**config.mk**
```make
export PLATFORM = ihp-sg13g2
export DESIGN_NAME = dsp_mac_dump
export DESIGN_NICKNAME = d
export VERILOG_FILES = /design/src/rtl/dsp_mac_dump.sv
export SDC_FILE = /design/constraint.sdc
export NUM_CORES = 1
export LEC_CHECK = 0
export BUFFER_PORTS_ARGS = -buffer_cell sg13g2_buf_4
export CORE_MARGIN = 22
export CORE_UTILIZATION = 35
export DETAILED_ROUTE_END_ITERATION = 12
export PLACE_DENSITY_LB_ADDON = 0.08
export SLEW_MARGIN = 30
export SYNTH_ARGS = -nofsm -noshare
export SYNTH_HDL_FRONTEND = slang
export SYNTH_SLANG_ARGS = --single-unit
```
**constraint.sdc**
```tcl
create_clock -name clock -period 10.43 [get_ports clock]
set_input_delay 0.5215 -clock clock [delete_from_list [all_inputs] [get_ports clock]]
set_output_delay 0.5215 -clock clock [all_outputs]
set_load 0.1 [all_outputs]
```
**src/rtl/dsp_mac_dump.sv**
```systemverilog
// dsp_mac_dump: pipelined multiply-accumulate with integrate-and-dump
module dsp_mac_dump #(
    parameter int WIDTH_A  = 16,
    parameter int WIDTH_B  = 16,
    parameter int ACC_W    = 40,
    parameter int SIGNED   = 0,
    parameter int PIPE     = 2,
    parameter int DUMP_LEN = 64
) (
    input  logic               clock,
    input  logic               reset,
    input  logic               in_valid,
    input  logic [WIDTH_A-1:0] A,
    input  logic [WIDTH_B-1:0] B,
    input  logic               clear,
    output logic [ACC_W-1:0]   X,
    output logic               out_valid,
    output logic               overflow
);
    localparam int WP = WIDTH_A + WIDTH_B;
    logic signed [WP-1:0] prod_s;
    logic [WP-1:0]        prod_u;
    logic [ACC_W-1:0]     prod, p, acc, sum;
    logic [ACC_W:0]       sum_c;
    logic [ACC_W-1:0]     pd [PIPE];
    logic [PIPE-1:0]      pv;
    logic [15:0]          cnt;
    logic                 sticky, add, last, ovf_add;
    assign prod_s  = WP'($signed(A)) * WP'($signed(B));
    assign prod_u  = WP'(A) * WP'(B);
    assign prod    = SIGNED != 0 ? ACC_W'(prod_s) : ACC_W'(prod_u);
    assign p       = pd[PIPE-1];
    assign add     = pv[PIPE-1] && !clear;
    assign last    = cnt == 16'(DUMP_LEN - 1);
    assign sum_c   = {1'b0, acc} + {1'b0, p};
    assign sum     = sum_c[ACC_W-1:0];
    assign ovf_add = SIGNED != 0 ? (acc[ACC_W-1] == p[ACC_W-1]) && (sum[ACC_W-1] != acc[ACC_W-1])
                                 : sum_c[ACC_W];
    always_ff @(posedge clock or posedge reset) begin
        if (reset) begin
            pv <= '0;
            for (int i = 0; i < PIPE; i++) pd[i] <= '0;
        end else begin
            pv    <= PIPE'({pv, in_valid}) & (clear ? PIPE'(1) : {PIPE{1'b1}});
            pd[0] <= prod;
            for (int i = 1; i < PIPE; i++) pd[i] <= pd[i-1];
        end
    end
    always_ff @(posedge clock or posedge reset) begin
        if (reset) begin
            acc       <= '0;
            cnt       <= '0;
            sticky    <= 1'b0;
            X         <= '0;
            overflow  <= 1'b0;
            out_valid <= 1'b0;
        end else begin
            out_valid <= add && last;
            if (clear) begin
                acc    <= '0;
                cnt    <= '0;
                sticky <= 1'b0;
            end else if (add) begin
                acc    <= last ? '0 : sum;
                cnt    <= last ? '0 : cnt + 16'd1;
                sticky <= last ? 1'b0 : sticky | ovf_add;
                if (last) begin
                    X        <= sum;
                    overflow <= sticky | ovf_add;
                end
            end
        end
    end
endmodule

```
==> out/results.ini, run 1 <==
[logic_synthesis]
synth_seq_cells=165
synth_ff_type=dfrbpq_1
syn_inst=2884
yosysTopAreaCellShare_pct=23.1
synth_area_per_cell_um2=12.2
yosysTopAreaCell=dfrbpq_1
synth_area_mm2=0.0350
ys_types=38
yosysSeqAreaShare_pct=23.1
synth_warnings=1
synthTopCellsByCount=nand2_1, xnor2_1, o21ai_1, buf_1, nor2_1
yosys-top-cells-area=dfrbpq_1, xnor2_1, nand2_1
synth_nets=2920
yosysMostFrequentCell=nand2_1

[pwr]
pwr-share-seq_pct=26.6
internal-power_uw=2710
max-vdd-ir-drop_mv=3.14
share_comb_of_total_power_pct=52.3
leakage_uw=4.06
power_uw=4380
pwr_density_cell_mw_per_mm2=118
p_sw_uw=1660
clkPwrFrac_pct=21.2
switching_share_pct=37.9

[floorplan]
die_w_um=360
die_h_um=360
io_pins=78
die-area_mm2=0.130
rows=83
placeableCoreArea_mm2=0.0992
taps=0
initial_utilization_pct=35.3

[setup_path]
cp.required_ns=10.59
crit_fanout=8
cp_common_cell=buf_1
crit_path_max_incr_delay_ns=0.27
crit_type=in -> reg
cp.arrival_ns=5.30
cp_slowest_cell=nand4_1
cp-end-kind=flop
critPathLaunchType=input port

[placement]
gp_congestion=0.506
io_buffers=77
hpwl_um=57900

[clock_tree]
cts_setup_buffers=0
cts.reportedPaths.clkPinSlew_ns=0.02
cts_tree=done
clockBufferDepth=3
clkLatencyLatePin_ns=0.30
cts_root_buffer=buf_16
htreeDepth=5
numCtsBuffers=49
post_cts_resized=0
cts.sinks=165
hold_buffers=0

[route]
avgRoutedWirePerCell_um=24.2
first_pass_iters=7
drt_wl_total_um=69700
drc=0
first_iter_violations=668
ant_nets=0
via_per_inst=6.16
vias=17776

[grt]
grt.total_usage_pct=6.87
grt.overflow.total=0
grt_max_degree=17
grt_pass1_vias=17615
grt_pass1_wl_um=110000
antenna_found_initial=0

[timing]
hold_viol=0
timing.final.crit_share_pct=49.3
rsz0062_at_grt=false
skew_ns=0.00867
slew_headroom_pct=81.4
drv_fanout=1
setup_viol=0
fmax_mhz=195
slew_violations=0
tightest_slew_ns=0.466
fin_tns_setup_ns=0
post-route-min-period_ns=5.14

[cells_and_area]
regArea_mm2=0.00808
drive_gt1_share_pct=4.85
multiInputGateArea_mm2=0.0238
num_antenna_cells=0
finalNetCount=2917
n_fill_cell=6510
syn_to_final_growth_pct=5.48

[run_status]
status=complete, but fails checks
failed_checks=fanout limit

[job]
cap_violations=0

[worst_hold_path]
hp-class=reg -> reg

-- through the flow --
step / utilization, % / worst slack (ns) / instance area (µm²) / hold slack [ns] / instances
after global routing: 37.2 / 4.72 / 37000 / 0.175 / 2884
after detailed placement: 35.0 / 4.96 / 34700 / 0.184 / 2830
after floorplan: - / 6.11 / 35000 / 0.184 / 2884
final: 37.2 / 5.29 / 37000 / 0.188 / 2884
after global placement: 35.0 / 5.05 / 34700 / 0.184 / 2830
after CTS: 37.2 / 5.28 / 37000 / 0.171 / 2884
-- power groups by stage --
stage / sequential [µW] / clock [µW] / combinational, µW
CTS: 1160 / 937 / 2320
global placement: 1170 / 0 / 2280
detailed placement: 1170 / 0 / 2310
floorplan: 1140 / 0 / 1980
global route: 1180 / 965 / 2590
finish: 1160 / 926 / 2290
-- path summary, 6_finish.rpt --
| check | startpoint | end | slack (ns) | cells past startpoint |
|---|---|---|---|---|
| min in group asynchronous | reset | cnt[0] | 0.60 | 2 |
| hold reg to reg | pd[62] | p[22] | 0.19 | 0 |
| max in group asynchronous | reset | pd[68] | 8.84 | 6 |
| hold / removal | pd[62] | p[22] | 0.19 | 0 |
| setup / recovery | A[2] | pd[68] | 5.29 | 31 |
| setup reg to reg | acc[1] | sticky | 6.40 | 26 |
-- flip-flops by register name, indices dropped and copies added (netlist names) --
signal,flops
out_valid,1
p,32
pd,32
cnt,16
sticky,1
X,40
acc,40
pv,2
overflow,1
-- critical path, delay by kind of cell --
family                    cells  cell delay, ns
AOI/OAI and AO/OA             9            1.32
xor gates and xnor gates      5            0.70
buffers and inverters         5            0.91
and+or+nand+nor              12            1.85
-- layout make-up --
| cell class | instances | share of cell area (%) |
|---|---|---|
| multi-input combinational | 2322 | 64.3 |
| clock buffer | 49 | 6.01 |
| clock inverter | 5 | 0.0736 |
| inverter | 106 | 1.57 |
| sequential | 165 | 21.9 |
| timing repair buffer | 237 | 6.17 |
-- cells by family after synthesis --
logic type      after synthesis  share of synthesized area, %
compound gates              656                          18.6
xor+xnor                    512                          21.2
buf+inv                     397                          9.09
flops                       165                          23.1
mux                          13                         0.673
simple gates               1141                          27.4
-- per-layer routing --
| layer | wire [µm] | track usage (%) | up-vias |
|---|---|---|---|
| Metal1 | - | - | 9583 |
| Metal2 | 34900 | 15.5 | 8005 |
| Metal3 | 34000 | 12.3 | 188 |
| Metal4 | 835 | 0 | 0 |
| Metal5 | 0 | 0 | - |
-- cells in the final DEF, fill, tap and decap left out, types with 77 or more instances in the layout --
| cell type | instances |
|---|---|
| and2_1 | 87 |
| xor2_1 | 149 |
| xnor2_1 | 363 |
| nor2_1 | 192 |
| buf_4 | 77 |
| buf_1 | 160 |
| nand3_1 | 77 |
| dfrbpq_1 | 165 |
| inv_1 | 110 |
| nand2_1 | 436 |
| a21oi_1 | 163 |
| o21ai_1 | 323 |
| or2_1 | 81 |
Power figures use the tool's default switching activity.
==> run 2, diff against run 1 <==
Settings changed: ABC_AREA set to 1.
Clock period 10.43 ns to 4.6 ns, I/O delays scaled along.
==> out/results.ini, run 2 <==
[run_status]
status=complete, but fails checks
failed_checks=fanout limit

[cells_and_area]
mostFrequentLayoutCells=nand2_1, inv_1, xnor2_1
regArea_mm2=0.00808  ; unchanged
multiInputGateArea_mm2=0.0191  ; -19%
n_fill_cell=5567  ; -14%
syn_to_final_growth_pct=10.1
final_common_cell=nand2_1
finalNetCount=2661  ; -8.8%
drive_gt1_share_pct=7.12  ; +2.3 points
num_antenna_cells=0  ; unchanged
reg_top3=X: 40 flops, acc: 40 flops
fin_util_pct=38.8  ; +1.5 points

[pwr]
leakage_uw=3.41  ; -16%
pwr_density_cell_mw_per_mm2=299  ; +150%
max-vdd-ir-drop_mv=8.05  ; +160%

[worst_hold_path]
min_to=pd[40]
min-delay-start=B[0]
hold_path_depth=3  ; +3
hp-class=in -> reg

[placement]
place_worst_setup_slack_ns=0.585  ; -4.37 ns
hpwl_um=45400  ; -22%
io_buffers=77  ; unchanged
gp_congestion=0.479  ; -5.4%

[timing]
timing.final.crit_share_pct=80.5
drv_fanout=1  ; unchanged
setup_viol=0  ; unchanged
fin_tns_setup_ns=0  ; unchanged
fin_ws_ns=0.898  ; -4.39 ns
slew_headroom_pct=88.1  ; +6.7 points
fmax_mhz=270
rsz0062_at_grt=false
tightest_slew_ns=0.299  ; -0.168 ns
hold_viol=0  ; unchanged
slew_violations=0  ; unchanged
post-route-min-period_ns=3.70
skew_ns=0.00628  ; -0.00239 ns
holdWs_ns=0.136  ; -0.0516 ns

[floorplan]
die_w_um=337  ; -6.6%
die_h_um=337  ; -6.6%
io_pins=78  ; unchanged
placeableCoreArea_mm2=0.0851  ; -14%
taps=0  ; unchanged
die-area_mm2=0.113  ; -13%
initial_utilization_pct=35.3  ; -0.059 points
rows=77  ; -7.2%

[logic_synthesis]
ys_types=34  ; -11%
yosysSeqAreaShare_pct=27.0  ; +3.9 points
synthTopCellsByCount=nand2_1, inv_1, xnor2_1, nor2_1, xor2_1
syn_inst=2489  ; -14%
synth_warnings=1  ; unchanged
synth_seq_cells=165  ; unchanged
synth_nets=2525  ; -14%
yosysMostFrequentCell=nand2_1
synth_area_mm2=0.0300  ; -14%
yosysTopAreaCell=dfrbpq_1
synth_ff_type=dfrbpq_1
synth_area_per_cell_um2=12.0  ; -0.83%
yosys-top-cells-area=dfrbpq_1, nand2_1, xnor2_1
yosysTopAreaCellShare_pct=27.0  ; +3.9 points

[route]
drt_wl_total_um=52900  ; -24%
via_per_inst=5.50  ; -11%
vias=14467  ; -19%
wl_metal2_um=26400  ; -24%
drc=0  ; unchanged
first_iter_violations=445  ; -33%
metal4_length_um=461  ; -45%
ant_nets=0  ; unchanged
avgRoutedWirePerCell_um=20.1  ; -17%
first_pass_iters=5  ; -2
dr_wl_metal3_um=26000  ; -24%

[grt]
grt.total_usage_pct=6.20  ; -0.68 points
grt.overflow.total=0  ; unchanged
grt_pass1_vias=15025  ; -15%
antenna_found_initial=0  ; unchanged
grt_pass1_wl_um=86300  ; -21%
grt_max_degree=17  ; unchanged

[clock_tree]
cts.reportedPaths.clkPinSlew_ns=0.02  ; about the same
clkLatencyLatePin_ns=0.29  ; about the same
cts_tree=done
numCtsBuffers=49  ; unchanged
htreeDepth=5  ; unchanged
cts_root_buffer=buf_16
clockBufferDepth=3  ; unchanged
cts_setup_buffers=0  ; unchanged
cts.sinks=165  ; unchanged

[setup_path]
crit_path_max_incr_delay_ns=0.25  ; -0.02 ns
critPathLaunchType=input port
cp-end-kind=flop
cp_common_cell=nand2_1
cp_slowest_cell=buf_1
cp.required_ns=4.77  ; -5.82 ns
ff2ff_setup_slack_ns=0.93  ; -5.47 ns
r2r_end=sticky
crit_fanout=8  ; unchanged
crit_type=in -> reg
cp.arrival_ns=3.87  ; -1.43 ns
worstRegToRegCells=36  ; +38%
timing.rr.start=acc[1]

[job]
cap_violations=0  ; unchanged

run 2: cell count changes after synthesis, sizes merged, moves of 30 or more:
cell,change
a21o,-44
xnor2,-115
o21ai,-228
a22oi,-52
nand2,+166
inv,+186
nand4,-49
buf,-189
and2,-42
or2,-75
xor2,+52
a221oi,-30
run 2: layer usage:
metal / up-vias / global-route usage (%) / part of all wire, %
Metal1: 8049 / - / -
Metal2: 6301 / 13.7 / 50
Metal3: 115 / 11.3 / 49
Metal4: 2 / 0.0415 / 0.87
Metal5: - / 0 / 0.023
run 2: cells by family after synthesis:
group | after synthesis | share of synthesized area [%]
muxes | 35 | 2.12
xor gates and xnor gates | 449 | 21.7
buffers and inverters | 394 | 9.20
DFF | 165 | 27.0
and+or+nand+nor | 1165 | 31.0
AOI/OAI and AO/OA | 281 | 8.98
run 2: how the worst max path moves through the flow:
stage,start,end,slack [ns],cells after the start
floorplan,B[8],pd[70],1.21,34
global placement,B[2],pd[70],0.62,37
detailed placement,B[2],pd[69],0.58,39
CTS,p[1],sticky,0.89,36
global route,B[2],pd[71],0.46,38
finish,B[2],pd[69],0.90,39
run 2: power by group:
group | switching, µW | internal [µW]
Sequential | 84.0 | 2580
Clock | 546 | 1540
Combinational | 2810 | 2320
run 2: layout make-up:
cell class	count	area share, %
Clock buffer	49	6.73
Clock inverter	5	0.0825
Inverter	292	4.85
Multi-Input combinational cell	1930	58.0
Sequential cell	165	24.5
Timing Repair Buffer	187	5.83
run 2: worst max-delay path: cells and delay by family:
family	cells	cell delay (ns)
compound gates	1	0.14
simple gates	27	1.75
xor+xnor	8	1.24
buf+inv	3	0.51
run 2: per-stage QoR:
step | instance area (µm²) | std cells | total power, µW
global placement | 30700 | 2573 | 7810
floorplan | 30000 | 2489 | 7150
global route | 33000 | 2628 | 10700
finish | 33000 | 2628 | 9880
CTS | 33000 | 2627 | 9980
detailed placement | 30700 | 2573 | 7860
run 2: what timing repair did:
item | CTS | global route
gates resized for setup | 0 | 0
endpoints found under the hold margin | 0 | 1
hold buffers | 0 | 1
